===== src/rtl/pipe_hazard_seq.sv =====
// Pipeline hazard sequencer: resolves data-cache, branch, instruction-cache and
// load-use hazards into stage enables, flushes and NOP injection.
module pipe_hazard_seq #(
    parameter logic [31:0] NOP_WORD = 32'h0000_0000
) (
    input  logic        clk,
    input  logic        reset,
    input  logic [4:0]  dec_regA,
    input  logic [4:0]  dec_regB,
    input  logic        dec_usesA,
    input  logic        dec_usesB,
    input  logic        ex_mem_r_en,
    input  logic [4:0]  ex_regD,
    input  logic        branch_taken,
    input  logic        block_pipe_instr_cache,
    input  logic        block_pipe_data_cache,
    output logic        EN_REG_FETCH,
    output logic        EN_REG_DECODE,
    output logic        EN_REG_ALU,
    output logic        EN_REG_MEM,
    output logic        flush_decode,
    output logic        flush_alu,
    output logic        injecting_nop,
    output logic [31:0] inject_nop,
    output logic [2:0]  seq_state,
    output logic [31:0] stall_cycles
);

    typedef enum logic [2:0] {
        RUN    = 3'd0,
        DSTALL = 3'd1,
        ISTALL = 3'd2,
        LSTALL = 3'd3,
        BFLUSH = 3'd4
    } state_t;

    state_t      state, next_state;
    logic        branch_pend, branch_pend_next;
    logic [31:0] stall_cnt;
    logic        load_use, load_use_eff, branch_eff;

    // A branch that arrives while the data cache freezes the pipe is remembered
    // here so it still flushes once the freeze lifts.
    always_ff @(posedge clk) begin
        if (reset) begin
            state       <= RUN;
            branch_pend <= 1'b0;
        end else begin
            state       <= next_state;
            branch_pend <= branch_pend_next;
        end
    end

    assign load_use = ex_mem_r_en && (ex_regD != 5'd0) &&
                      ((dec_usesA && (dec_regA == ex_regD)) ||
                       (dec_usesB && (dec_regB == ex_regD)));
    assign load_use_eff = load_use && (state != LSTALL);
    assign branch_eff   = branch_taken || branch_pend;

    always_comb begin
        next_state       = RUN;
        branch_pend_next = 1'b0;
        if (block_pipe_data_cache) begin
            next_state       = DSTALL;
            branch_pend_next = branch_eff;
        end else if (branch_eff) begin
            next_state = BFLUSH;
        end else if (block_pipe_instr_cache) begin
            next_state = ISTALL;
        end else if (load_use_eff) begin
            next_state = LSTALL;
        end
    end

    always_comb begin
        EN_REG_FETCH  = 1'b1;
        EN_REG_DECODE = 1'b1;
        EN_REG_ALU    = 1'b1;
        EN_REG_MEM    = 1'b1;
        flush_decode  = 1'b0;
        flush_alu     = 1'b0;
        injecting_nop = 1'b0;
        if (reset || block_pipe_data_cache) begin
            EN_REG_FETCH  = 1'b0;
            EN_REG_DECODE = 1'b0;
            EN_REG_ALU    = 1'b0;
            EN_REG_MEM    = 1'b0;
        end else begin
            if (branch_eff) begin
                flush_decode = 1'b1;
                flush_alu    = 1'b1;
            end else if (block_pipe_instr_cache || load_use_eff) begin
                EN_REG_FETCH  = 1'b0;
                injecting_nop = 1'b1;
            end
            // The word fetched down the wrong path is squashed after a flush.
            if (state == BFLUSH) begin
                injecting_nop = 1'b1;
            end
        end
    end

    always_ff @(posedge clk) begin
        if (reset) begin
            stall_cnt <= 32'd0;
        end else if (!EN_REG_FETCH && (stall_cnt != 32'hFFFF_FFFF)) begin
            stall_cnt <= stall_cnt + 32'd1;
        end
    end

    assign stall_cycles = stall_cnt;
    assign seq_state    = state;
    assign inject_nop   = NOP_WORD;

endmodule


===== config.mk =====
export PLATFORM = ihp-sg13g2
export DESIGN_NAME = pipe_hazard_seq
export DESIGN_NICKNAME = d
export VERILOG_FILES = /design/src/rtl/pipe_hazard_seq.sv
export SDC_FILE = /design/constraint.sdc
export NUM_CORES = 1
export LEC_CHECK = 0
export BUFFER_PORTS_ARGS = -buffer_cell sg13g2_buf_1
export CAP_MARGIN = 10
export CORE_MARGIN = 22
export CORE_UTILIZATION = 30
export CTS_BUF_LIST = sg13g2_buf_4
export CTS_CLUSTER_DIAMETER = 30
export DETAILED_ROUTE_END_ITERATION = 8
export GPL_TIMING_DRIVEN = 0
export PLACE_DENSITY = 0.51
export SETUP_SLACK_MARGIN = 0.02
export SLEW_MARGIN = 20
export SYNTH_ARGS = -nofsm -noshare
export SYNTH_HDL_FRONTEND = slang
export SYNTH_SLANG_ARGS = --single-unit

===== constraint.sdc =====
create_clock -name clk -period 2.3 [get_ports clk]
set_input_delay 0.345 -clock clk [delete_from_list [all_inputs] [get_ports clk]]
set_output_delay 0.345 -clock clk [all_outputs]
set_load 0.03 [all_outputs]

* After elaboration in Yosys (flattened, before gate mapping)
Cells that the tools add are included.
** Word-level totals
- Register bits :: 36
- Latch bits :: 0
- Bits in writable memories :: 0
- Bits in read-only memories :: 0
- Memories :: 0
** Operators by class
- Add/subtract/negate cells :: 1
- Multiply operators :: 0
- Divide/modulo/power cells :: 0
- Order comparisons :: 0
- Equality and inequality tests :: 5
- Shifts and indexed selects :: 0
- Muxes and demuxes :: 14
- Bitwise logic cells :: 1
- Reductions and logical operators :: 15
** Operators by type and width (count)
- $add A32 B1 Y32 const B :: 1
- $ne A32 B32 Y1 const B :: 1
- $mux W1 :: 11
- $eq A5 B5 Y1 :: 2
- $logic_and A1 B1 Y1 :: 6
- $reduce_bool A5 Y1 :: 1
- $logic_or A1 B1 Y1 :: 4
- $mux W2 :: 2
- $reduce_or A2 Y1 :: 2
- $eq A3 B3 Y1 const B :: 1
- $mux W3 :: 1
- $ne A3 B2 Y1 const B :: 1
- $reduce_or A3 Y1 :: 1
- $logic_not A1 Y1 :: 1
- $not A1 Y1 :: 1

* Longest topological paths before layout
Gate-level depths: netlist of the first run.
- Depth in word-level cells :: 11
- Depth in mapped cells :: 8
- Mapped depth without buffers :: 6

* Worst setup path before layout of the first run
Ideal clock, no wire load.
- Path type :: in2out
- From :: in ex_regD[0]
- To :: out injecting_nop
- Arrival :: 1.145 ns
- Path slack :: 0.810 ns
- Stages :: 6
- Cell sequence :: xor2_1 -> nor4_1 -> a22oi_1 -> nand2b_1 -> a21o_1 -> a21oi_1
** Between the ends
- Cells in the longest elaborated chain, start to end :: 10
- Elaborated cells between the ends (all ways) :: 14
- Those cells by class :: 2 x eq/ne; 4 x mux; 8 x reduce/logical
** Ends and longest elaborated chain
- start: declaration :: line 13 : input logic [4:0] ex_regD,
- $eq A5 B5 Y1 (on tied branches) :: line 55, 56
- $logic_and A1 B1 Y1 (on tied branches) :: line 55, 56
- $logic_or A1 B1 Y1 :: line 55 : ((dec_usesA && (dec_regA == ex_regD)) ||
- $logic_and A1 B1 Y1 * :: line 54 : assign load_use = ex_mem_r_en && (ex_regD != 5'd0) &&
- $logic_and A1 B1 Y1 * :: line 57 : assign load_use_eff = load_use && (state != LSTALL);
- $logic_or A1 B1 Y1 * :: line 92 : end else if (block_pipe_instr_cache || load_use_eff) begin
- $mux W1 * :: line 92
- $mux W1 * :: line 89 : if (branch_eff) begin
- $mux W1 * :: line 97 : if (state == BFLUSH) begin
- $mux W1 * :: line 83 : if (reset || block_pipe_data_cache) begin
- end: declaration :: line 23 : output logic injecting_nop,
Every way passes the cells marked *; elsewhere a longest branch is shown, timed or not.

* Worst setup path in the final report of the first run
- From :: in ex_regD[0]
- To :: out EN_REG_FETCH
** Between the ends
- Cells in the longest elaborated chain, start to end :: 9
- Elaborated cells between the ends (all ways) :: 13
- Those cells by class :: 2 x eq/ne; 3 x mux; 8 x reduce/logical
** Ends and longest elaborated chain
- $eq A5 B5 Y1 (on tied branches) :: line 55, 56
- $logic_and A1 B1 Y1 (on tied branches) :: line 55, 56
- $logic_or A1 B1 Y1 :: line 55
- $logic_and A1 B1 Y1 * :: line 54
- $logic_and A1 B1 Y1 * :: line 57
- $logic_or A1 B1 Y1 * :: line 92
- $mux W1 * :: line 92
- $mux W1 * :: line 89
- $mux W1 * :: line 83
- end: declaration :: line 17 : output logic EN_REG_FETCH,
Marks and branches as above.

==> results.toml, run 1 <==
[routing]
wl_metal3_um = 4948
via_per_inst = 4.961
drtIter0Drc = 109
wl_metal2_um = 5840
first_pass_iters = 4
post_drt_wl_per_cell_um = 23.76
ant_nets = 0
drc = 0
routed_wl_um = 10950
wl_metal4_um = 163
vias = 2287

[power]
power.leakage_nw = 545.8
p_per_area_nw_per_um2 = 233.3
irDropWorstVdd_uv = 2625

[setup_path]
cp_cell_sequence = "buf_1 -> xor2_1 -> nor4_1 -> a22oi_1 -> o21ai_1 -> buf_4 -> buf_8 -> buf_1 -> inv_1 -> buf_1"
required_ns = 1.96
start_kind = "input port"
critPathKind = "in2out"
cp.arrival_ns = 1.61
path_common_cell = "buf_1"
cpPeakStageDelay_ns = 0.17
endpoint_kind = "output port"
critPathMaxFanout = 8
crit_path_top_delay_cell = "nor4_1"

[synthesis]
synthesis.area_sq_um = 4404
synth_comb_area_leader = "simple AND/OR/NAND/NOR gates"
synthXorXnorAreaFrac_pct = 3.296
synth_compound_area_share_pct = 10.18
ys_seq_area_share_pct = 40.05
syn_inst = 306
synthDistinctLibCells = 36
synthMuxAreaShare_pct = 5.356
ys_ff_latch = 36
avgSynthCellArea_sq_um = 14.39
synth_warnings = 1
yosys.area_share.simple_pct = 27.81
ys.flop_type = "dfrbpq_1"

[clock_network]
cts_tree = "done"
cts_inserted_buffers = 9
cts_htree_levels = 3
cts.clk_slew.worst_paths_ns = 0.04
cts_resized = 0
cts_setup_buffers = 0
insertion_delay_ns = 0.23
cts_root_buffer = "buf_4"
clock_sinks = 36
cts_buffer_depth = 2
hold_buffers = 0

[global_route]
grt_pass1_vias = 2380
grt_max_degree = 9
antenna_found_initial = 0
grt_usage_pct = 5.544
grt_pass1_wl_um = 16500
grt_overflow = 0

[finish]
final_util_pct = 39.41
diodes = 0
multiInputGateArea_sq_um = 2054
regArea_sq_um = 1764
layout.nets = 482
syn2layout_area_growth_pct = 26.86
layout-drive-gt1-share_pct = 5.857
fillCellCount = 959

[sta]
fin_crit_ns = 1.959
final_max_slew_viol_count = 0
skew_ns = 0.004609
tns_ns = 0
hold_viol = 0
drv_fanout = 0
setup_viol = 0
tightestPinTransition_ns = 0.2960
slew-limit-headroom_pct = 88.19
rsz0062_at_grt = "false"
max_freq_mhz = 510.5
min_period_over_period_pct = 85.16

[floorplanning]
die_x_um = 165.2
pin_count = 97
start_util_pct = 31.07
die_area_sq_um = 27280
core_sq_um = 14170
die_h_um = 165.2
n_tap_cell = 0
rows = 31

[run]
cap_violations = 0

[hold_path]
holdCritPathClass = "in2reg"

[status]
status = "complete, no violations"

[placement]
portBuffers = 64
gp_congestion = 0.5245
hpwl_um = 9152
==> flip-flops by register name, summed over array words and instances, names as in the netlist <==
register,flops
branch_pend,1
stall_cycles,32
seq_state,3
==> cells in the mapped netlist, types with 2 or more instances <==
master | n | area (sq um)
nand4_1 | 7 | 76.20
buf_2 | 4 | 36.29
a221oi_1 | 2 | 29.03
nor2b_1 | 15 | 136.1
dfrbpq_1 | 36 | 1764
mux2_1 | 13 | 235.9
xor2_1 | 8 | 116.1
or2_2 | 2 | 21.77
and4_1 | 5 | 72.58
nor2_1 | 24 | 174.2
xnor2_1 | 2 | 29.03
nand3_1 | 32 | 290.3
and3_1 | 2 | 25.40
inv_1 | 24 | 130.6
nor2_2 | 2 | 21.77
a21oi_1 | 19 | 172.4
and2_1 | 4 | 36.29
nor4_1 | 6 | 65.32
a21o_1 | 16 | 203.2
nand2_1 | 11 | 79.83
buf_8 | 3 | 70.76
nor3_1 | 12 | 108.9
buf_4 | 2 | 29.03
o21ai_1 | 2 | 18.14
buf_1 | 40 | 290.3
and4_2 | 3 | 48.99
==> cell usage in the layout (no fill, tap or decap), drive strengths merged <==
master         n
buf          134
dfrbpq        36
tiehi         36
nand3         32
tielo         32
inv           28
nor2          26
a21oi         20
a21o          16
nor2b         15
mux2          13
nor3          12
nand2         11
xor2           8
and4           8
nand4          7
nor4           7
and2           4
or2            3
xnor2          2
a221oi         2
o21ai          2
and3           2
a22oi          1
nand2b         1
or4            1
dlygate4sd1    1
or3            1
==> report_power, final <==
group          total [mW]  switching (mW)  internal [mW]
Clock               0.305           0.156          0.149
Sequential          0.856         0.00385          0.852
Combinational       0.142          0.0983         0.0436
==> stage by stage <==
| stage | area, sq um | worst slack [ns] | instances | hold WS, ns | total power [mW] |
|---|---|---|---|---|---|
| floorplan | 4883 | 0.8103 | 372 | 0.3400 | 0.9680 |
| global placement | 5347 | 0.5552 | 436 | 0.3183 | 1.000 |
| detailed placement | 5434 | 0.3258 | 448 | 0.3271 | 1.006 |
| CTS | 5587 | 0.3168 | 461 | 0.2895 | 1.317 |
| global route | 5587 | 0.2323 | 461 | 0.2909 | 1.358 |
| finish | 5587 | 0.3413 | 461 | 0.3021 | 1.303 |
==> final timing paths <==
| kind | from | endpoint | slack [ns] | depth (start not counted) |
|---|---|---|---|---|
| setup reg to reg | stall_cycles[21] | stall_cycles[15] | 0.50 | 8 |
| hold reg to reg | stall_cycles[31] | stall_cycles[31] | 0.33 | 2 |
| setup / recovery | ex_regD[0] | EN_REG_FETCH | 0.34 | 10 |
| hold / removal | block_pipe_data_cache | branch_pend | 0.30 | 3 |
==> cells by family (layout without fill, tap and decap cells) <==
| group | after synthesis | after routing |
|---|---|---|
| buffers and inverters | 74 | 163 |
| AOI/OAI and AO/OA | 41 | 41 |
| other | 2 | 68 |
| xor gates and xnor gates | 10 | 10 |
| muxes | 13 | 13 |
| and+or+nand+nor | 130 | 130 |
| DFF | 36 | 36 |
==> final cells by class <==
cell class	instances	share of cell area, %
tie cells	68	8.834
repair buffers	76	9.873
clock inverters	4	0.3897
inverters	24	2.338
plain buffers	50	7.892
clock buffers	9	2.338
flip-flops and latches	36	31.57
multi-input cells	194	36.77
==> layer usage <==
metal   up-vias  global-route usage, %  part of all wire [%]
Metal5        -                      0                     0
Metal4        0                      0                   1.5
Metal3       27                  9.055                    45
Metal2      972                  13.64                    53
Metal1     1288                      -                     -
==> worst max-delay path: cells and delay by family <==
kind                   cells  cell delay (ns)
buffers and inverters      6             0.69
AO/OA/AOI/OAI              2             0.28
AND/OR/NAND/NOR            1             0.17
XOR/XNOR                   1             0.11
Power figures use the tool's default switching activity.
==> inputs of run 2 (changes only) <==
--- a/config.mk
+++ b/config.mk
@@ -7,13 +7,15 @@
 export LEC_CHECK = 0
 export BUFFER_PORTS_ARGS = -buffer_cell sg13g2_buf_1
 export CAP_MARGIN = 10
+export CELL_PAD_IN_SITES_DETAIL_PLACEMENT = 2
+export CELL_PAD_IN_SITES_GLOBAL_PLACEMENT = 2
 export CORE_MARGIN = 22
 export CORE_UTILIZATION = 30
 export CTS_BUF_LIST = sg13g2_buf_4
 export CTS_CLUSTER_DIAMETER = 30
 export DETAILED_ROUTE_END_ITERATION = 8
 export GPL_TIMING_DRIVEN = 0
-export PLACE_DENSITY = 0.51
+export PLACE_DENSITY = 0.78
 export SETUP_SLACK_MARGIN = 0.02
 export SLEW_MARGIN = 20
 export SYNTH_ARGS = -nofsm -noshare
==> run 2 against run 1 <==
  * Non-clock buffer count unchanged
  * Maximum frequency shrank 3.0%
  * Clock skew is essentially flat
  * Highest routed layer unchanged
  * Largest power group unchanged
  * Critical endpoint unchanged
==> results.toml, run 2 (synthesized netlist as in run 1, its figures left out) <==
[sta]
rsz0062_at_grt = "false"
slew-limit-headroom_pct = 87.58
setup_viol = 0
fin_crit_ns = 2.019
skew_ns = 0.004403
drv_fanout = 0
worst_slack_ns = 0.2806
tightestPinTransition_ns = 0.3113
min_period_over_period_pct = 87.80
final_max_slew_viol_count = 0
tns_ns = 0
hold_viol = 0
max_freq_mhz = 495.2

[clock_network]
cts_tree = "done"
cts_setup_buffers = 0
hold_buffers = 0
cts.clk_slew.worst_paths_ns = 0.04
cts_buffer_depth = 2
insertion_delay_ns = 0.24
cts_root_buffer = "buf_4"
clock_sinks = 36
cts_inserted_buffers = 9
cts_htree_levels = 3
cts_resized = 0

[finish]
diodes = 0
largest_register_ffs = 32
layout.nets = 482
final_util_pct = 39.41
mostFrequentLayoutCells = "buf_1, dfrbpq_1, tiehi"
layout-drive-gt1-share_pct = 5.857
final_common_cell = "buf_1"
fillCellCount = 1042
syn2layout_area_growth_pct = 26.86

[floorplanning]
rows = 31
pin_count = 97
start_util_pct = 31.07
n_tap_cell = 0
die_area_sq_um = 27280
die_x_um = 165.2
core_sq_um = 14170
die_h_um = 165.2

[routing]
routed_wl_um = 12380
wl_metal2_um = 7147
drtIter0Drc = 118
highest_layer = "Metal4"
first_pass_iters = 4
via_per_inst = 4.939
ant_nets = 0
drc = 0
post_drt_wl_per_cell_um = 26.86
wl_metal4_um = 78
wl_metal3_um = 5157
vias = 2277

[placement]
portBuffers = 64
hpwl_um = 10330
dp_slack_ns = 0.2497
gp_congestion = 0.5037

[global_route]
grt_overflow = 0
grt_usage_pct = 6.145
antenna_found_initial = 0
grt_pass1_vias = 2531
grt_pass1_wl_um = 18210
grt_max_degree = 9

[setup_path]
cpPeakStageDelay_ns = 0.21
regToRegEndpoint = "stall_cycles[19]"
endpoint_kind = "output port"
required_ns = 1.96
critPathKind = "in2out"
crit_path_top_delay_cell = "nor4_1"
critPathMaxFanout = 8
r2r_start = "stall_cycles[6]"
cp.arrival_ns = 1.67
rr_worst_depth = 8
cp-startpoint = "ex_regD[0]"
start_kind = "input port"
path_common_cell = "buf_1"
cp_cell_sequence = "buf_1 -> xor2_1 -> nor4_1 -> a22oi_1 -> o21ai_1 -> buf_4 -> buf_8 -> buf_1 -> inv_1 -> buf_1"
crit_end = "EN_REG_FETCH"
r2r_slack_ns = 0.45

[power]
p_comb_share_pct = 11.1
p_per_area_nw_per_um2 = 234.8
p_clk_share_pct = 23.6
intPower_mw = 1.045
switchingPower_uw = 266.8
power.leakage_nw = 530.7
pwr-share-seq_pct = 65.3
irDropWorstVdd_uv = 2886
switching_share_pct = 20.34

[run]
cap_violations = 0

[hold_path]
holdCritPathClass = "in2reg"

[status]
status = "complete, no violations"
[run 2: cell counts in the layout (fill, tap and decap cells not counted)]
No cell type changed its count.
[run 2: power groups by stage]
stage	combinational (mW)	sequential [mW]	clock, mW
2_1_floorplan	0.0966	0.871	0
3_3_place_gp	0.135	0.867	0
3_5_place_dp	0.142	0.867	0
4_1_cts	0.143	0.856	0.325
5_1_grt	0.162	0.855	0.353
6_report	0.146	0.856	0.310
[run 2: worst min-delay path by stage]
stage | startpoint | endpoint | slack (ns) | cells past startpoint
floorplan | branch_pend | seq_state[2] | 0.34 | 2
global placement | stall_cycles[31] | stall_cycles[31] | 0.31 | 2
detailed placement | stall_cycles[31] | stall_cycles[31] | 0.33 | 2
CTS | block_pipe_data_cache | branch_pend | 0.28 | 3
global route | block_pipe_data_cache | branch_pend | 0.27 | 3
finish | block_pipe_data_cache | branch_pend | 0.29 | 3
[run 2: layer usage]
| metal | track usage, % | vias up |
|---|---|---|
| Metal1 | - | 1280 |
| Metal2 | 16.32 | 983 |
| Metal3 | 9.121 | 14 |
| Metal4 | 0 | 0 |
| Metal5 | 0 | - |
[run 2: cell type report]
class / instances / area [sq um] / share of cell area [%]
Inverter: 24 / 130.6 / 2.338
Clock inverter: 4 / 21.77 / 0.3897
Tie cell: 68 / 493.5 / 8.834
Buffer: 50 / 440.9 / 7.892
Sequential cell: 36 / 1764 / 31.57
Clock buffer: 9 / 130.6 / 2.338
Timing Repair Buffer: 76 / 551.6 / 9.873
Multi-Input combinational cell: 194 / 2054 / 36.77
[run 2: through the flow]
| step | instances | power, mW | hold WS, ns | area (sq um) |
|---|---|---|---|---|
| floorplan | 372 | 0.9680 | 0.3400 | 4883 |
| global placement | 436 | 1.001 | 0.3058 | 5347 |
| detailed placement | 448 | 1.009 | 0.3274 | 5434 |
| CTS | 461 | 1.323 | 0.2779 | 5587 |
| global route | 461 | 1.370 | 0.2698 | 5587 |
| finish | 461 | 1.312 | 0.2888 | 5587 |
[run 2: worst max-delay path, delay by kind of cell]
kind	cells	cell delay, ns
xor gates and xnor gates	1	0.12
buffers and inverters	6	0.69
AOI/OAI and AO/OA	2	0.30
and+or+nand+nor	1	0.21
==> inputs of run 3 (changes only) <==
--- a/config.mk
+++ b/config.mk
@@ -5,6 +5,7 @@
 export SDC_FILE = /design/constraint.sdc
 export NUM_CORES = 1
 export LEC_CHECK = 0
+export ABC_AREA = 1
 export BUFFER_PORTS_ARGS = -buffer_cell sg13g2_buf_1
 export CAP_MARGIN = 10
 export CELL_PAD_IN_SITES_DETAIL_PLACEMENT = 2
@@ -15,7 +16,7 @@
 export CTS_CLUSTER_DIAMETER = 30
 export DETAILED_ROUTE_END_ITERATION = 8
 export GPL_TIMING_DRIVEN = 0
-export PLACE_DENSITY = 0.78
+export PLACE_DENSITY = 0.82
 export SETUP_SLACK_MARGIN = 0.02
 export SLEW_MARGIN = 20
 export SYNTH_ARGS = -nofsm -noshare
==> run 3 against run 2 <==
  * Die area fell by 3.3%
  * Power rose by 4.6%
  * Core utilization increased by 2.6 points
  * Clock power up 2%
  * Critical path type is now reg2reg
  * Largest cell class unchanged
  * Final area up 4.1%
  * Wire length rose by 9.8%
  * Synthesized cell count grew 5.2%
==> results.toml, run 3 <==
[floorplanning]
rows = 31
pin_count = 97
core_sq_um = 13840
die_h_um = 162.4
die_area_sq_um = 26370
start_util_pct = 30.40
n_tap_cell = 0
die_x_um = 162.4

[setup_path]
critPathKind = "reg2reg"
endpoint_kind = "flip-flop"
required_ns = 2.41
crit_family = "simple AND/OR/NAND/NOR gates"
r2r_start = "stall_cycles[1]"
cp_num_buf_inv = 3
cp-startpoint = "stall_cycles[1]"
cpPeakStageDelay_ns = 0.20
start_kind = "flip-flop"
cp_cell_sequence = "nand3_1 -> nor3_2 -> nand4_1 -> buf_1 -> nor3_2 -> buf_1 -> nand4_1 -> nor3_2 -> nand4_1 -> buf_2 -> nor3_2 -> nand2_2 -> o21ai_1 -> nor2_1"
crit_path_top_delay_cell = "dfrbpq_2"
cp.arrival_ns = 2.28
path_common_cell = "nor3_2"
critPathMaxFanout = 6

[sta]
slew-limit-headroom_pct = 91.17
final_max_slew_viol_count = 0
holdWs_ns = 0.3053
tightestPinTransition_ns = 0.2214
fin_crit_ns = 2.172
setup_viol = 0
drv_fanout = 0
hold_viol = 0
min_period_over_period_pct = 94.43
max_freq_mhz = 460.4
skew_ns = 0.006124
worst_slack_ns = 0.1280

[synthesis]
synthDistinctLibCells = 26
yosysMostFrequentCell = "nor2_1"
synth_warnings = 1
synthesis.area_sq_um = 4206
netlist.area_leader.share_pct = 41.93
syn_inst = 322
ys.flop_type = "dfrbpq_1"
ys_ff_latch = 36
synth_largest_area_cell = "dfrbpq_1"
ys_seq_area_share_pct = 41.93
synth.area.top_cells = "dfrbpq_1, nor2_1, buf_1"
avgSynthCellArea_sq_um = 13.06
synthTopCellsByCount = "nor2_1, inv_1, buf_1, dfrbpq_1, nand2_1"

[clock_network]
insertion_delay_ns = 0.23
cts_buffer_depth = 2
cts_inserted_buffers = 9
hold_buffers = 0
cts_htree_levels = 3
cts_tree = "done"
clock_sinks = 36
cts_root_buffer = "buf_4"
cts.clk_slew.worst_paths_ns = 0.05

[placement]
hpwl_um = 9741
dp_slack_ns = -0.2925
gp_congestion = 0.5257
portBuffers = 64

[power]
irDropWorstVdd_uv = 4037
power.leakage_nw = 498.0
p_per_area_nw_per_um2 = 236.0
fin_total_pwr_mw = 1.373

[status]
status = "complete, no violations"

[finish]
largest_register_ffs = 32
layout.nets = 545
final_common_cell = "buf_1"
layout-drive-gt1-share_pct = 8.969
diodes = 0
fillCellCount = 1035
mostFrequentLayoutCells = "buf_1, nor2_1, inv_1"
syn2layout_area_growth_pct = 38.31

[global_route]
grt_pass1_vias = 2830
grt_pass1_wl_um = 20810
antenna_found_initial = 0
grt_max_degree = 9
grt_usage_pct = 7.083
grt_overflow = 0

[routing]
vias = 2594
drc = 0
via_per_inst = 4.950
routed_wl_um = 13600
ant_nets = 0
post_drt_wl_per_cell_um = 25.95
drtIter0Drc = 120
first_pass_iters = 4

[run]
cap_violations = 0

[hold_path]
min-delay-start = "block_pipe_data_cache"
holdCritPathClass = "in2reg"
[run 3: per-layer routing]
layer	routed length (um)	part of all wire, %	track usage (%)
Metal5	0	0	0
Metal4	542	4.0	0.08694
Metal3	5426	40	9.752
Metal2	7628	56	19.74
[run 3: logic make-up (layout without fill, tap and decap cells)]
logic type                after synthesis  after routing  synth area share, %
AOI/OAI and AO/OA                      42             42                9.361
xor gates and xnor gates               17             17                5.867
buffers and inverters                  84            220                13.42
DFF                                    36             36                41.93
other                                   2             68               0.3451
and+or+nand+nor                       141            141                29.08
[run 3: final timing paths]
kind | to | slack [ns] | cells past startpoint
worst max-delay path | stall_cycles[27] | 0.13 | 14
worst max register to register | stall_cycles[27] | 0.13 | 14
worst min-delay path | branch_pend | 0.31 | 3
worst min register to register | stall_cycles[27] | 0.31 | 2
[run 3: where the power goes]
part | total [mW] | internal [mW] | switching [mW]
Clock | 0.316 | 0.149 | 0.166
Combinational | 0.182 | 0.0552 | 0.127
Sequential | 0.875 | 0.864 | 0.0102
[run 3: final cells by class]
class | count | area [sq um] | share of cell area (%)
multi-input cells | 200 | 1900 | 32.66
flip-flops and latches | 36 | 1769 | 30.41
tie cells | 68 | 493.5 | 8.484
plain buffers | 43 | 335.7 | 5.770
inverters | 41 | 228.6 | 3.930
clock buffers | 9 | 130.6 | 2.246
clock inverters | 4 | 21.77 | 0.3743
repair buffers | 123 | 938.0 | 16.13
[run 3: what timing repair did]
| action | in CTS | in global routing |
|---|---|---|
| pin swaps | 4 | 11 |
| setup endpoints to repair | 29 | 32 |
| resized for setup | 5 | 16 |
| setup buffers | 46 | 21 |
[run 3: metrics by stage]
stage / std cells / area, sq um / util [%] / setup TNS (ns)
2_1_floorplan: 388 / 4685 / - / 0
3_3_place_gp: 452 / 5149 / 37.21 / 0
3_5_place_dp: 461 / 5215 / 37.69 / -5.527
4_1_cts: 520 / 5710 / 41.27 / 0
5_1_grt: 524 / 5817 / 42.04 / -0.2222
6_report: 524 / 5817 / 42.04 / 0
[run 3: worst min-delay path: cells and delay by family]
family | cells | cell delay, ns
and+or+nand+nor | 1 | 0.04
buffers and inverters | 2 | 0.11
